[src/rtl/buffer_share_arbiter_if.sv]
// Handshake and buffer-side signal bundle for buffer_share_arbiter.
// The arbiter uses the slave modport; the request/consumer side uses master.
// With ARB_STATS_EN defined, the bundle also carries the grant statistics counters.
interface buffer_share_arbiter_if #(
    parameter int DataWidth = 64
);
    logic                 Req0Valid;
    logic [DataWidth-1:0] Req0Data;
    logic                 Req0Ready;
    logic                 Req1Valid;
    logic [DataWidth-1:0] Req1Data;
    logic                 Req1Ready;
    logic                 Flush;
    logic [DataWidth-1:0] BufWData;
    logic                 BufWInc;
    logic                 BufRInc;
    logic                 BufJump;
    logic                 OutTag;
    logic                 OutTagValid;
    logic                 HeldValid;
`ifdef ARB_STATS_EN
    logic [31:0]          Grant0Cnt;
    logic [31:0]          Grant1Cnt;
    logic [31:0]          ForceCnt;
`endif

    modport slave (
        input  Req0Valid, Req0Data, Req1Valid, Req1Data, Flush, BufRInc,
        output Req0Ready, Req1Ready, BufWData, BufWInc, BufJump,
               OutTag, OutTagValid, HeldValid
`ifdef ARB_STATS_EN
        , output Grant0Cnt, Grant1Cnt, ForceCnt
`endif
    );

    modport master (
        output Req0Valid, Req0Data, Req1Valid, Req1Data, Flush, BufRInc,
        input  Req0Ready, Req1Ready, BufWData, BufWInc, BufJump,
               OutTag, OutTagValid, HeldValid
`ifdef ARB_STATS_EN
        , input Grant0Cnt, Grant1Cnt, ForceCnt
`endif
    );
endinterface

[src/rtl/buffer_share_arbiter.sv]
// buffer_share_arbiter: shares one single-entry pipelined data buffer between
// the fetch side (Req0) and the load/store side (Req1). Req1 has fixed
// priority; Req0 is forced through after StarveLimit consecutive losses.
// The arbiter mirrors the buffer's held-entry flag so it never overwrites a
// held word, and tags each word with its source for the consumer.
// Optional feature macro: ARB_STATS_EN (grant/force statistics counters).
module buffer_share_arbiter #(
    parameter int DataWidth   = 64,
    parameter int StarveLimit = 8
) (
    input logic                    Clk,
    input logic                    Rst,
    buffer_share_arbiter_if.slave  bus
);
    localparam logic [7:0] StarveMax = 8'(StarveLimit);

    logic       held_valid_q, held_valid_d;
    logic       held_tag_q, held_tag_d;
    logic       out_tag_q, out_tag_d;
    logic       out_tag_valid_q, out_tag_valid_d;
    logic [7:0] starve_cnt_q, starve_cnt_d;

    logic       can_wr_s;
    logic       starved_s;
    logic       gnt0_s;
    logic       gnt1_s;
    logic       winc_s;

    // Grant decision: writes only into an empty held slot and never during a flush.
    always_comb begin
        can_wr_s  = ~held_valid_q & ~bus.Flush;
        starved_s = (starve_cnt_q == StarveMax);
        gnt0_s    = can_wr_s & bus.Req0Valid & (~bus.Req1Valid | starved_s);
        gnt1_s    = can_wr_s & bus.Req1Valid & ~gnt0_s;
        winc_s    = gnt0_s | gnt1_s;
    end

    assign bus.Req0Ready   = gnt0_s;
    assign bus.Req1Ready   = gnt1_s;
    assign bus.BufWInc     = winc_s;
    assign bus.BufJump     = bus.Flush;
    assign bus.OutTag      = out_tag_q;
    assign bus.OutTagValid = out_tag_valid_q;
    assign bus.HeldValid   = held_valid_q;

    // Write data mux: granted word, zero when nothing is written.
    always_comb begin
        if (gnt0_s) begin
            bus.BufWData = bus.Req0Data;
        end else if (gnt1_s) begin
            bus.BufWData = bus.Req1Data;
        end else begin
            bus.BufWData = '0;
        end
    end

    // Next-state for the buffer occupancy mirror and Req0 starvation counter.
    always_comb begin
        held_valid_d    = held_valid_q;
        held_tag_d      = held_tag_q;
        out_tag_d       = out_tag_q;
        out_tag_valid_d = out_tag_valid_q;

        if (!bus.Req0Valid || gnt0_s) begin
            starve_cnt_d = 8'd0;
        end else if (can_wr_s && (starve_cnt_q < StarveMax)) begin
            starve_cnt_d = starve_cnt_q + 8'd1;
        end else begin
            starve_cnt_d = starve_cnt_q;
        end

        if (bus.Flush) begin
            held_valid_d    = 1'b0;
            held_tag_d      = 1'b0;
            out_tag_d       = 1'b0;
            out_tag_valid_d = 1'b0;
        end else begin
            case ({winc_s, bus.BufRInc})
                2'b11: begin
                    // Empty buffer bypass: word goes straight to the output stage.
                    out_tag_d       = gnt1_s;
                    out_tag_valid_d = 1'b1;
                    held_valid_d    = 1'b0;
                end
                2'b10: begin
                    held_tag_d   = gnt1_s;
                    held_valid_d = 1'b1;
                end
                2'b01: begin
                    // With nothing held the buffer presents stale data, so the tag goes invalid.
                    out_tag_d       = held_tag_q;
                    out_tag_valid_d = held_valid_q;
                    held_valid_d    = 1'b0;
                end
                2'b00: begin
                    held_valid_d = held_valid_q;
                end
                default: begin
                    held_valid_d = held_valid_q;
                end
            endcase
        end
    end

    // State registers with asynchronous active-low reset.
    always_ff @(posedge Clk or negedge Rst) begin
        if (!Rst) begin
            held_valid_q    <= 1'b0;
            held_tag_q      <= 1'b0;
            out_tag_q       <= 1'b0;
            out_tag_valid_q <= 1'b0;
            starve_cnt_q    <= 8'd0;
        end else begin
            held_valid_q    <= held_valid_d;
            held_tag_q      <= held_tag_d;
            out_tag_q       <= out_tag_d;
            out_tag_valid_q <= out_tag_valid_d;
            starve_cnt_q    <= starve_cnt_d;
        end
    end

`ifdef ARB_STATS_EN
    logic [31:0] grant0_cnt_q, grant1_cnt_q, force_cnt_q;
    logic        forced_s;

    assign forced_s      = gnt0_s & bus.Req1Valid;
    assign bus.Grant0Cnt = grant0_cnt_q;
    assign bus.Grant1Cnt = grant1_cnt_q;
    assign bus.ForceCnt  = force_cnt_q;

    // Free-running grant statistics; they survive Flush and wrap naturally.
    always_ff @(posedge Clk or negedge Rst) begin
        if (!Rst) begin
            grant0_cnt_q <= 32'd0;
            grant1_cnt_q <= 32'd0;
            force_cnt_q  <= 32'd0;
        end else begin
            grant0_cnt_q <= grant0_cnt_q + {31'd0, gnt0_s};
            grant1_cnt_q <= grant1_cnt_q + {31'd0, gnt1_s};
            force_cnt_q  <= force_cnt_q + {31'd0, forced_s};
        end
    end
`endif
endmodule

[src/flat_wrapper.sv]
// flat-port wrapper written by rule: the top's interface ports become plain ports
module buffer_share_arbiter_flat 
#(
    parameter int DataWidth   = 64,
    parameter int StarveLimit = 8
)
  (Clk, Rst, bus_Req0Valid, bus_Req0Data, bus_Req1Valid, bus_Req1Data, bus_Flush, bus_BufRInc, bus_Req0Ready, bus_Req1Ready, bus_BufWData, bus_BufWInc, bus_BufJump, bus_OutTag, bus_OutTagValid, bus_HeldValid);
  buffer_share_arbiter_if #(.DataWidth(DataWidth)) bus_i ();
  input logic Clk;
  input logic Rst;
  input wire logic [$bits(bus_i.Req0Valid)-1:0] bus_Req0Valid;
  input wire logic [$bits(bus_i.Req0Data)-1:0] bus_Req0Data;
  input wire logic [$bits(bus_i.Req1Valid)-1:0] bus_Req1Valid;
  input wire logic [$bits(bus_i.Req1Data)-1:0] bus_Req1Data;
  input wire logic [$bits(bus_i.Flush)-1:0] bus_Flush;
  input wire logic [$bits(bus_i.BufRInc)-1:0] bus_BufRInc;
  output wire logic [$bits(bus_i.Req0Ready)-1:0] bus_Req0Ready;
  output wire logic [$bits(bus_i.Req1Ready)-1:0] bus_Req1Ready;
  output wire logic [$bits(bus_i.BufWData)-1:0] bus_BufWData;
  output wire logic [$bits(bus_i.BufWInc)-1:0] bus_BufWInc;
  output wire logic [$bits(bus_i.BufJump)-1:0] bus_BufJump;
  output wire logic [$bits(bus_i.OutTag)-1:0] bus_OutTag;
  output wire logic [$bits(bus_i.OutTagValid)-1:0] bus_OutTagValid;
  output wire logic [$bits(bus_i.HeldValid)-1:0] bus_HeldValid;
  assign bus_i.Req0Valid = bus_Req0Valid;
  assign bus_i.Req0Data = bus_Req0Data;
  assign bus_i.Req1Valid = bus_Req1Valid;
  assign bus_i.Req1Data = bus_Req1Data;
  assign bus_i.Flush = bus_Flush;
  assign bus_i.BufRInc = bus_BufRInc;
  assign bus_Req0Ready = bus_i.Req0Ready;
  assign bus_Req1Ready = bus_i.Req1Ready;
  assign bus_BufWData = bus_i.BufWData;
  assign bus_BufWInc = bus_i.BufWInc;
  assign bus_BufJump = bus_i.BufJump;
  assign bus_OutTag = bus_i.OutTag;
  assign bus_OutTagValid = bus_i.OutTagValid;
  assign bus_HeldValid = bus_i.HeldValid;
  buffer_share_arbiter #(.DataWidth(DataWidth), .StarveLimit(StarveLimit)) u_core (.Clk(Clk), .Rst(Rst), .bus(bus_i));
endmodule
[config.mk]
export PLATFORM = asap7
export DESIGN_NAME = buffer_share_arbiter_flat
export DESIGN_NICKNAME = d
export VERILOG_FILES = /design/src/rtl/buffer_share_arbiter_if.sv /design/src/rtl/buffer_share_arbiter.sv /design/src/flat_wrapper.sv
export SDC_FILE = /design/constraint.sdc
export NUM_CORES = 1
export LEC_CHECK = 0
export BUFFER_PORTS_ARGS = -buffer_cell BUFx4_ASAP7_75t_R
export CORE_MARGIN = 3
export CORE_UTILIZATION = 38
export CORNER = WC
export CTS_BUF_LIST = BUFx2_ASAP7_75t_R BUFx4_ASAP7_75t_R BUFx8_ASAP7_75t_R
export DETAILED_ROUTE_END_ITERATION = 10
export PLACE_DENSITY = 0.87
export SYNTH_ARGS = -nofsm -noshare
export SYNTH_HDL_FRONTEND = slang
export SYNTH_SLANG_ARGS = --single-unit
export TNS_END_PERCENT = 5
[constraint.sdc]
# times in ps, capacitances in fF
create_clock -name Clk -period 1030 [get_ports Clk]
set_clock_uncertainty 5 [all_clocks]
set_input_delay 206 -clock Clk [delete_from_list [all_inputs] [get_ports Clk]]
set_output_delay 206 -clock Clk [all_outputs]
set_load 10 [all_outputs]
* Word level (Yosys, flattened, before mapping)
Cells that the tools add are included.
Cells by class: add/subtract/negate cells 1, multiply operators 0, div/mod/pow operators 0, $lt $le $gt $ge 1, eq/ne operators 5, shifts and indexed selects 0, mux-type cells 12, bitwise gates (word level) 11, reduce and logical (&&, ||, !) cells 8
Operators with widths (number):
- 64-bit two-way mux | 2
- 8-bit two-way mux | 2
- 8-bit by 1-bit adder with 8-bit output (second input constant) | 1
- 8-bit by 4-bit == test with 1-bit output (second input constant) | 1
- 8-bit by 4-bit < comparator with 1-bit output (second input constant) | 1
- 1-bit one-hot mux with 2 select lines | 3
- 1-bit AND | 5
- 1-bit two-way mux | 5
- 2-bit == test (second input constant) | 2
- 1-bit NOT | 4
- 2-bit nonzero test | 2
- 3-bit nonzero test | 1
- 2-bit by 1-bit == test with 1-bit output (second input constant) | 1
- 2-bit zero test | 1
- 2-bit != test (second input constant) | 1
- 1-bit bitwise OR | 2
- 2-bit OR reduction | 1
- 1-bit logical AND | 1
- 1-bit zero test | 1
- 1-bit logical OR | 1
Word-level totals: flip-flop bits (word level) 12, bits in latches 0, bits in writable memories 0, ROM bits 0, bits of input ports 134, output and inout port bits 71, logic and storage cells 43, memories kept 0

* Longest topological paths before layout
Gate-level depths: netlist of run 1.
depth in word-level cells 11, depth in mapped cells 7

* Worst setup path after synthesis of run 1
Ideal clock, no wire load.
path type input-to-output, from input bus_Flush, to output bus_BufWData[54], arrival time 478.8 ps, path slack 340.2 ps, stages 7, path buffers 2, cells stage by stage INVx1 > AND3x1 > OAI21x1 > INVx4 > BUFx12f > BUFx12f > AO22x2
On the way: word-level cells in the longest chain between the ends 8, elaborated cells on any way between the ends 9
Ends and longest elaborated chain:
- start: declaration | line flat_wrapper.sv:15 | input wire logic [$bits(bus_i.Flush)-1:0] bus_Flush;
- 1-bit NOT (*) | line buffer_share_arbiter.sv:31 | can_wr_s = ~held_valid_q & ~bus.Flush;
- 1-bit AND (*) | line buffer_share_arbiter.sv:31
- 1-bit AND (*) (2 in series) | line buffer_share_arbiter.sv:33 | gnt0_s = can_wr_s & bus.Req0Valid & (~bus.Req1Valid | starved_s);
- via bus_Req0Ready | line flat_wrapper.sv:17 | output wire logic [$bits(bus_i.Req0Ready)-1:0] bus_Req0Ready;
- 1-bit NOT | line buffer_share_arbiter.sv:34 | gnt1_s = can_wr_s & bus.Req1Valid & ~gnt0_s;
- 1-bit AND | line buffer_share_arbiter.sv:34
- 64-bit two-way mux | line buffer_share_arbiter.sv:50 | end else if (gnt1_s) begin
- 64-bit two-way mux (*) | line buffer_share_arbiter.sv:48 | if (gnt0_s) begin
- end: declaration | line flat_wrapper.sv:19 | output wire logic [$bits(bus_i.BufWData)-1:0] bus_BufWData;
Mark *: on every way through the listed nets, which the timed path passes. The rest lies on a longest branch.

* Final worst setup path of run 1
from input bus_Flush, to output bus_BufWData[25]
On the way: word-level cells in the longest chain between the ends 8, elaborated cells on any way between the ends 9
Ends and longest elaborated chain (line):
- 1-bit NOT (*) | buffer_share_arbiter.sv:31
- 1-bit AND (*) | buffer_share_arbiter.sv:31
- 1-bit AND (2 in series) | buffer_share_arbiter.sv:33
- 1-bit NOT | buffer_share_arbiter.sv:34
- 1-bit AND | buffer_share_arbiter.sv:34
- 64-bit two-way mux | buffer_share_arbiter.sv:50
- 64-bit two-way mux (*) | buffer_share_arbiter.sv:48
Mark *: on every way between the ends. The rest lies on a longest branch, timed or not.

==> flow_summary.yaml, run 1 <==
final_layout:
  final_nets: 481
  regArea_um2: 4.55
  final_cell_mix: "BUFx4, AO22x2, INVx1"
  final_util: 0.806
  syn_to_final_growth_pct: 101
  final_common_cell: "BUFx4"
  diodes: 0
  n_fill_cell: 293
  drive_gt1_frac: 0.809
  multi_input_area_um2: 12.9
power_and_ir_drop:
  powerDensity_mw_per_mm2: 1410
  share_comb_of_total_power: 0.733
  p_switching_mw: 0.0265
  switching_share: 0.453
  intPower_mw: 0.0314
  leakage_nw: 638
  ir_drop_mv: 0.369
  power_mw: 0.0586
  clock_power_share: 0.140
  pwr-share-seq: 0.127
timing:
  setup_violations: 0
  slew_headroom: 0.417
  hold_viol_final: 0
  fin_crit_ps: 833
  max_clock_freq_ghz: 1.20
  fin_crit_sh: 0.808
  tns_ps: 0
  setup_ws_ps: 197
  worst_slew_pin_slew_ps: 186
  rsz0062_at_grt: "no"
  maxSlewViolCount: 0
setup_path:
  max_stage_delay_ps: 87
  cp_top_family: "buffers and inverters"
  arrival_ps: 622
  path_class: "input pin to primary output"
  crit_slowest_cell: "INVx4"
  crit_path_frequent_cell: "BUFx4"
  critPathRequiredTime_ps: 819
  cp_max_fo: 65
  crit_path_end_kind: "primary output"
  cp_num_buf_inv: 4
  worstPathCellList: "BUFx4 -> INVx1 -> AND3x1 -> OAI21x1 -> INVx4 -> AO22x2 -> BUFx4"
  start_kind: "input pin"
run:
  maxCapViolations: 0
detailed_routing:
  wl_per_cell_um: 3.46
  drc: 0
  wl_m2_um: 353
  drt_iter0_drc: 77
  wl_m4_um: 329
  wl_m3_um: 492
  totalWireLength_um: 1380
  dr.pass1.iters: 3
  highest_layer: "M5"
  vias: 2646
  detail-route-antenna-nets: 0
  viasPerCell: 6.65
floorplan:
  fp.dieH_um: 13.4
  io_pins: 205
  row_count: 26
  core_area_um2: 51.6
  dieArea_um2: 179
  initial_core_util: 0.400
  dieWidth_um: 13.4
synthesis:
  ys_ff_latch: 12
  async_flop_share: 1.00
  synth_top_area_cell: "AO22x2"
  netlist_area_um2: 20.6
  synth_cell_type_count: 24
  ys.warnings.count: 1
  synthFlopType: "DFFASRHQNx1"
  yosys.area.top_type_share: 0.417
  syn-instance-count: 143
  ys_seq_area_frac: 0.220
  synthTopCellsByArea: "AO22x2, DFFASRHQNx1, BUFx12f"
  synth.avg_cell_area_um2: 0.144
global_route:
  grt_pass1_wl_um: 1840
  grt_use_total: 0.0883
  overflow: 0
  grt_pass1_vias: 2405
  grt_max_degree: 66
run_status:
  status: "complete, no violations"
placed_design:
  hpwlAfterDp_um: 1260
  port_buffers: 204
  place_congestion: 0.580
  pre_cts_ws_ps: 211
cts:
  cts_setup_buffers: 0
  cts_hold_buf: 0
  clk_pin_slew_ps: 33
  clock_tree.root_cell: "BUFx2"
  cts-buffers-inserted: 3
  cts_tree: "done"
  cts_sinks: 12
  htreeDepth: 1
  clockBufferDepth: 2
  cts_resized: 0
  clk_latency_ps: 60
worst_hold_path:
  hold_class: "flop to flop"
worst reg2reg max path, stage by stage, from the launching register on:
cell and delay [ps]:
DFFASRHQNx1 109, INVx1 38, OR3x1 55, AOI21x1 24
BUFx2 70, OA21x2 54
synthesized netlist by cell type, drive strengths merged, types with 2 or more instances:
cell,n
NOR2,2
INV,15
AND3,8
OA211,2
AO22,64
AND5,2
AND4,3
XNOR2,2
AO21,4
DFFASRHQN,12
BUF,18
OA21,4
OAI21,2
state kept, by name, summed over array words and instances (netlist names):
signal and flops:
u_core.starve_cnt_q 8, u_core.bus.OutTagValid 1, u_core.bus.OutTag 1, u_core.held_tag_q 1, u_core.bus.HeldValid 1
power by group through the flow:
stage	registers [mW]	clock network (mW)	logic [mW]
after CTS	0.00745	0.00828	0.0432
after detailed placement	0.00763	0	0.0431
final	0.00745	0.00821	0.0429
after global placement	0.00760	0	0.0429
after global routing	0.00748	0.00873	0.0442
after floorplan	0.00755	0	0.0250
cell families after synthesis:
| logic type | Yosys count | synth area share |
|---|---|---|
| AO/OA/AOI/OAI | 78 | 0.522 |
| XOR/XNOR | 2 | 0.0155 |
| buffers and inverters | 33 | 0.154 |
| flip-flops | 12 | 0.220 |
| other | 1 | 0.00212 |
| AND/OR/NAND/NOR | 17 | 0.0862 |
per-stage QoR:
| step | hold slack [ps] | instances | cell area [µm²] |
|---|---|---|---|
| floorplan | 87.1 | 154 | 21.1 |
| global placement | 90.7 | 394 | 41.1 |
| detailed placement | 90.5 | 394 | 41.1 |
| CTS | 90.6 | 398 | 41.5 |
| global route | 94.2 | 398 | 41.5 |
| finish | 91.4 | 398 | 41.5 |
per-layer routing:
layer,GRT usage,vias to the layer above
M5,0.0679,0
M3,0.141,293
M1,-,954
M2,0.136,1275
M4,0.102,124
M6,0,0
M7,0,-
cell type report:
class / count / area share
Clock buffer: 4 / 0.00948
Timing Repair Buffer: 206 / 0.505
Sequential cell: 12 / 0.110
Inverter: 15 / 0.0168
Tap cell: 52 / 0.0365
Multi-Input combinational cell: 97 / 0.310
Tie cell: 12 / 0.0126
worst paths after layout:
check / from / endpoint / slack, ps / cells after the start
worst max-delay path: bus_Flush / bus_BufWData[25] / 197 / 7
worst min-delay path: u_core.starve_cnt_q[5] / u_core.starve_cnt_q[5] / 91 / 2
worst max register to register: u_core.bus.HeldValid / u_core.bus.OutTag / 650 / 5
worst min register to register: u_core.starve_cnt_q[5] / u_core.starve_cnt_q[5] / 91 / 2
max in group asynchronous: Rst / u_core.starve_cnt_q[0] / 859 / 1
min in group asynchronous: Rst / u_core.bus.HeldValid / 142 / 1
No activity file was read; power rests on OpenSTA's default activity.
==> run 2: changes to the inputs <==
--- a/config.mk
+++ b/config.mk
@@ -5,13 +5,14 @@
 export SDC_FILE = /design/constraint.sdc
 export NUM_CORES = 1
 export LEC_CHECK = 0
+export ABC_AREA = 1
 export BUFFER_PORTS_ARGS = -buffer_cell BUFx4_ASAP7_75t_R
 export CORE_MARGIN = 3
 export CORE_UTILIZATION = 38
 export CORNER = WC
 export CTS_BUF_LIST = BUFx2_ASAP7_75t_R BUFx4_ASAP7_75t_R BUFx8_ASAP7_75t_R
 export DETAILED_ROUTE_END_ITERATION = 10
-export PLACE_DENSITY = 0.87
+export PLACE_DENSITY = 0.79
 export SYNTH_ARGS = -nofsm -noshare
 export SYNTH_HDL_FRONTEND = slang
 export SYNTH_SLANG_ARGS = --single-unit
==> constraint.sdc (replaced) <==
# times in ps, capacitances in fF
create_clock -name Clk -period 690 [get_ports Clk]
set_clock_uncertainty 5 [all_clocks]
set_input_delay 138 -clock Clk [delete_from_list [all_inputs] [get_ports Clk]]
set_output_delay 138 -clock Clk [all_outputs]
set_load 10 [all_outputs]
==> run 2 against run 1 <==
  * Die area is 24% higher
  * Core utilization is 12 points lower
  * Via count is 15% higher
  * Largest cell class unchanged
  * Largest power group unchanged
==> flow_summary.yaml, run 2 <==
setup_path:
  path_class: "input pin to primary output"
  crit_end: "bus_BufWData[32]"
  arrival_ps: 523
  critPathRequiredTime_ps: 547
  setup.worst_path.start: "bus_Flush"
  ff2ff_path_depth: 7
  reg2reg_slack_ps: 271
  r2r_end: "u_core.held_tag_q"
  start_kind: "input pin"
  cp_max_fo: 31
  r2r_start: "u_core.starve_cnt_q[7]"
  crit_path_end_kind: "primary output"
placed_design:
  dp_cells: 549
  hpwlAfterDp_um: 1260
  place_congestion: 0.560
  port_buffers: 204
final_layout:
  final_cell_mix: "BUFx4, INVx1, OAI21x1"
  multi_input_area_um2: 19.7
  final_util: 0.688
  diodes: 0
  syn_to_final_growth_pct: 74.2
  regMostFlops: "u_core.starve_cnt_q"
  n_fill_cell: 429
  drive_gt1_frac: 0.551
  stdcell_count: 558
  final_common_cell: "BUFx4"
  regArea_um2: 4.55
  final_nets: 629
  largest_reg_flops: 8
synthesis:
  yosys.area.top_type_share: 0.259
  netlist_area_um2: 30.2
  async_flop_share: 1.00
  netlist_top_cells_count: "INVx1, OAI21x1, NAND2x2"
  synth_top_area_cell: "OAI21x1"
  ys_seq_area_frac: 0.151
  ys.warnings.count: 1
  syn-instance-count: 278
  yosysMostFrequentCell: "INVx1"
  synth.avg_cell_area_um2: 0.109
  synth_cell_type_count: 17
  synthFlopType: "DFFASRHQNx1"
  synthTopCellsByArea: "OAI21x1, NAND2x2, DFFASRHQNx1"
  ys_ff_latch: 12
run_status:
  status: "complete, no violations"
timing:
  maxSlewViolCount: 0
  fin_crit_sh: 0.965
  rsz0062_at_grt: "no"
  fin_crit_ps: 666
  worst_slew_pin_slew_ps: 144
  setup_violations: 0
  hold_viol_final: 0
  slew_headroom: 0.549
  max_clock_freq_ghz: 1.50
  tns_ps: 0
global_route:
  grt_pass1_vias: 3055
  grt_use_m2: 0.127
  grt_use_m3: 0.106
  grt_pass1_wl_um: 1950
  grt_max_degree: 36
  use_m4: 0.0744
  grt_use_total: 0.0715
  grt-busiest-layer: "M2"
  overflow: 0
power_and_ir_drop:
  leakage_nw: 810
  powerDensity_mw_per_mm2: 1830
  ir_drop_mv: 0.504
cts:
  cts_sinks: 12
  clk_pin_slew_ps: 37
  clock_tree.root_cell: "BUFx2"
  cts_tree: "done"
  clk_latency_ps: 61
  clockBufferDepth: 2
  cts_hold_buf: 0
  cts-buffers-inserted: 3
  htreeDepth: 1
floorplan:
  dieArea_um2: 223
  io_pins: 205
  initial_core_util: 0.395
  core_area_um2: 76.5
  row_count: 32
  dieWidth_um: 14.9
  fp.dieH_um: 14.9
worst_hold_path:
  hold_class: "input pin to asynchronous set/reset pin"
detailed_routing:
  dr.pass1.iters: 4
  detail-route-antenna-nets: 0
  drc: 0
  wl_per_cell_um: 2.42
  totalWireLength_um: 1350
  drt_iter0_drc: 44
  vias: 3045
  viasPerCell: 5.46
run:
  maxCapViolations: 0
==> run 2: critical path, cell delays in order <==
cell and delay [ps]:
BUFx4 37, INVx1 24, NAND2x1 33, NOR2x1 27
OAI21x1 43, NAND2x1 39, BUFx5 75, OAI21x1 30
BUFx4 61
==> run 2: report_power, final <==
part           total, mW  switching [mW]  internal [mW]  leakage, nW
clock network     0.0128         0.00550        0.00727         6.13
registers         0.0107        0.000307         0.0104         22.6
logic             0.0728          0.0426         0.0294          781
==> run 2: what timing repair did <==
item,in CTS,in global routing
setup buffers,1,4
resized for setup,0,1
setup endpoints to repair,1,35
==> run 2: cell families (layout without fill, tap and decap cells) <==
logic type | Yosys count | count (layout) | synth area share
and+or+nand+nor | 97 | 97 | 0.365
buffers and inverters | 94 | 299 | 0.197
AOI/OAI and AO/OA | 73 | 73 | 0.280
DFF | 12 | 12 | 0.151
other | 1 | 12 | 0.00145
xor gates and xnor gates | 1 | 1 | 0.00531
==> run 2: cell type report <==
| type | count | share of cell area |
|---|---|---|
| clock buffers | 4 | 0.00748 |
| inverters | 79 | 0.0670 |
| multi-input cells | 171 | 0.374 |
| flip-flops and latches | 12 | 0.0864 |
| well taps | 64 | 0.0354 |
| tie cells | 12 | 0.00997 |
| repair buffers | 216 | 0.420 |
==> run 2: worst min path at each step <==
| stage | startpoint | cells past startpoint | endpoint | slack [ps] |
|---|---|---|---|---|
| after floorplan | u_core.starve_cnt_q[4] | 1 | u_core.starve_cnt_q[4] | 77 |
| after global placement | u_core.starve_cnt_q[6] | 1 | u_core.starve_cnt_q[6] | 80 |
| after detailed placement | u_core.starve_cnt_q[4] | 1 | u_core.starve_cnt_q[4] | 80 |
| after CTS | Rst | 1 | u_core.bus.HeldValid | 70 |
| after global routing | Rst | 1 | u_core.bus.OutTagValid | 67 |
| final | Rst | 1 | u_core.bus.HeldValid | 70 |
==> run 2: metrics by stage <==
step	worst slack [ps]	cell area [µm²]	power (mW)	hold WS, ps
global placement	32.0	51.8	0.0835	79.7
CTS	11.5	52.3	0.0968	69.9
floorplan	114	30.7	0.0544	76.8
finish	24.1	52.6	0.0962	69.9
global route	6.00	52.6	0.0998	66.8
detailed placement	24.3	51.8	0.0839	80.4
==> run 2: layer usage <==
metal	wire (µm)	up-vias
M7	0	-
M6	0	0
M5	189	0
M4	280	105
M3	461	256
M2	419	1449
M1	-	1235
==> run 3: changes to the inputs <==
--- a/config.mk
+++ b/config.mk
@@ -8,11 +8,11 @@
 export ABC_AREA = 1
 export BUFFER_PORTS_ARGS = -buffer_cell BUFx4_ASAP7_75t_R
 export CORE_MARGIN = 3
-export CORE_UTILIZATION = 38
+export CORE_UTILIZATION = 30
 export CORNER = WC
 export CTS_BUF_LIST = BUFx2_ASAP7_75t_R BUFx4_ASAP7_75t_R BUFx8_ASAP7_75t_R
 export DETAILED_ROUTE_END_ITERATION = 10
-export PLACE_DENSITY = 0.79
+export PLACE_DENSITY = 0.65
 export SYNTH_ARGS = -nofsm -noshare
 export SYNTH_HDL_FRONTEND = slang
 export SYNTH_SLANG_ARGS = --single-unit
==> constraint.sdc (replaced) <==
# times in ps, capacitances in fF
create_clock -name Clk -period 570 [get_ports Clk]
set_clock_uncertainty 5 [all_clocks]
set_input_delay 114 -clock Clk [delete_from_list [all_inputs] [get_ports Clk]]
set_output_delay 114 -clock Clk [all_outputs]
set_load 10 [all_outputs]
==> run 3 against run 2 <==
  * The run now ends with negative setup slack unresolved
  * Clock-buffer cell count unchanged
  * Critical endpoint is now bus_BufWData[0]
  * Wire length increased by 2.2%
  * Combinational power increased by 21%
  * Worst hold slack got worse by 24 ps
  * Critical path type is now flop to primary output
==> flow_summary.yaml, run 3 (same netlist as run 2, synthesis figures left out) <==
cts:
  cts-buffers-inserted: 3
  cts_hold_buf: 0
  clockBufferDepth: 2
  htreeDepth: 1
  clk_pin_slew_ps: 36
  cts_tree: "done"
  clk_latency_ps: 61
  cts_sinks: 12
  clock_tree.root_cell: "BUFx2"
global_route:
  grt_pass1_vias: 3001
  overflow: 0
  grt_pass1_wl_um: 1960
  grt_max_degree: 25
  grt_use_total: 0.0625
setup_path:
  crit_path_end_kind: "primary output"
  r2r_end: "u_core.starve_cnt_q[6]"
  crit_end: "bus_BufWData[0]"
  setup.worst_path.start: "u_core.starve_cnt_q[1]"
  path_class: "flop to primary output"
  reg2reg_slack_ps: 142
  arrival_ps: 494
  cp_max_fo: 24
  start_kind: "flop"
  r2r_start: "u_core.starve_cnt_q[1]"
  ff2ff_path_depth: 8
  critPathRequiredTime_ps: 451
final_layout:
  drive_gt1_frac: 0.554
  fin_area_um2: 53.2
  syn_to_final_growth_pct: 76.2
  largest_reg_flops: 8
  final_nets: 633
  regMostFlops: "u_core.starve_cnt_q"
  diodes: 0
  final_cell_mix: "BUFx4, INVx1, OAI21x1"
  final_common_cell: "BUFx4"
timing:
  setup_violations: 66
  setup_ws_ps: -43.2
  rsz0062_at_grt: "yes"
  fin_crit_sh: 1.08
  max_clock_freq_ghz: 1.63
  maxSlewViolCount: 0
  worst_slew_pin_slew_ps: 146
  hold_viol_final: 0
  slew_headroom: 0.543
  fin_crit_ps: 613
detailed_routing:
  wl_m2_um: 458
  wl_per_cell_um: 2.42
  vias: 3036
  viasPerCell: 5.33
  wl_m3_um: 463
  wl_m4_um: 277
  detail-route-antenna-nets: 0
  drc: 0
  drt_iter0_drc: 64
  totalWireLength_um: 1380
  dr.pass1.iters: 3
placed_design:
  port_buffers: 204
  placed_cell_area_um2: 52.6
  place_congestion: 0.538
  hpwlAfterDp_um: 1310
floorplan:
  initial_core_util: 0.311
  fp.dieH_um: 16.0
  io_pins: 205
  core_area_um2: 97.1
  dieWidth_um: 16.0
  dieArea_um2: 257
  row_count: 36
run_status:
  status: "complete, but fails checks"
  failed_checks: "negative setup slack"
power_and_ir_drop:
  switching_share: 0.501
  power_mw: 0.117
  ir_drop_mv: 0.622
  powerDensity_mw_per_mm2: 2190
  intPower_mw: 0.0573
  share_comb_of_total_power: 0.758
  p_switching_mw: 0.0585
  leakage_nw: 816
  pwr-share-seq: 0.111
  clock_power_share: 0.131
run:
  maxCapViolations: 0
worst_hold_path:
  hold_class: "input pin to asynchronous set/reset pin"
run 3: cell count changes in the layout (fill, tap and decap cells not counted):
| cell | change |
|---|---|
| BUFx6f | +1 |
| BUFx5 | +1 |
| BUFx10 | -1 |
| BUFx4f | +2 |
| BUFx2 | +1 |
run 3: power groups by stage:
stage,clock (mW),sequential (mW),combinational [mW]
after floorplan,0,0.0134,0.0524
after global placement,0,0.0133,0.0887
after detailed placement,0,0.0133,0.0891
after CTS,0.0154,0.0130,0.0894
after global routing,0.0163,0.0130,0.0917
final,0.0152,0.0130,0.0884
run 3: how the worst min path moves through the flow:
| stage | from | endpoint | cells past startpoint |
|---|---|---|---|
| after CTS | Rst | u_core.bus.OutTagValid | 1 |
| after global placement | u_core.starve_cnt_q[4] | u_core.starve_cnt_q[4] | 1 |
| after detailed placement | u_core.starve_cnt_q[4] | u_core.starve_cnt_q[4] | 1 |
| after floorplan | u_core.starve_cnt_q[4] | u_core.starve_cnt_q[4] | 1 |
| after global routing | Rst | u_core.bus.OutTagValid | 1 |
| final | Rst | u_core.bus.OutTagValid | 1 |
run 3: per-stage QoR:
| stage | hold WS (ps) | instances | utilization | TNS (ps) | setup WS (ps) |
|---|---|---|---|---|---|
| global placement | 79.6 | 565 | 0.542 | 0 | 1.76 |
| detailed placement | 80.0 | 565 | 0.542 | -109 | -5.81 |
| CTS | 45.8 | 569 | 0.547 | -2623 | -44.5 |
| global route | 43.4 | 570 | 0.548 | -3821 | -65.3 |
| finish | 46.4 | 570 | 0.548 | -2378 | -43.2 |
| floorplan | 76.8 | 289 | - | 0 | 37.6 |
run 3: routing by layer:
layer | share of wire | vias up | GRT usage
M1 | - | 1243 | -
M2 | 0.33 | 1436 | 0.114
M3 | 0.34 | 261 | 0.0919
M4 | 0.20 | 96 | 0.0650
M5 | 0.13 | 0 | 0.0446
M6 | 0 | 0 | 0
M7 | 0 | - | 0
run 3: what timing repair did:
item | CTS | global route
pin swaps | 0 | 0
setup buffers | 0 | 1
endpoints found under the setup margin | 66 | 66
resized for setup | 4 | 2
gates cloned | 0 | 0
run 3: cell type report:
class	instances	area (µm²)
Tie cell	12	0.525
Tap cell	72	2.10
Timing Repair Buffer	220	22.5
Fill cell	539	43.9
Clock buffer	4	0.394
Sequential cell	12	4.55
Inverter	79	3.53
Multi-Input combinational cell	171	19.7
run 3: critical path, cell delays in order (launching register included):
cell and delay, ps:
DFFASRHQNx1 109, AND2x2 44, NAND2x1 22, NOR2x1 19
OAI21x1 42, NAND2x1 46, BUFx6f 57, OAI21x1 28
BUFx4 58
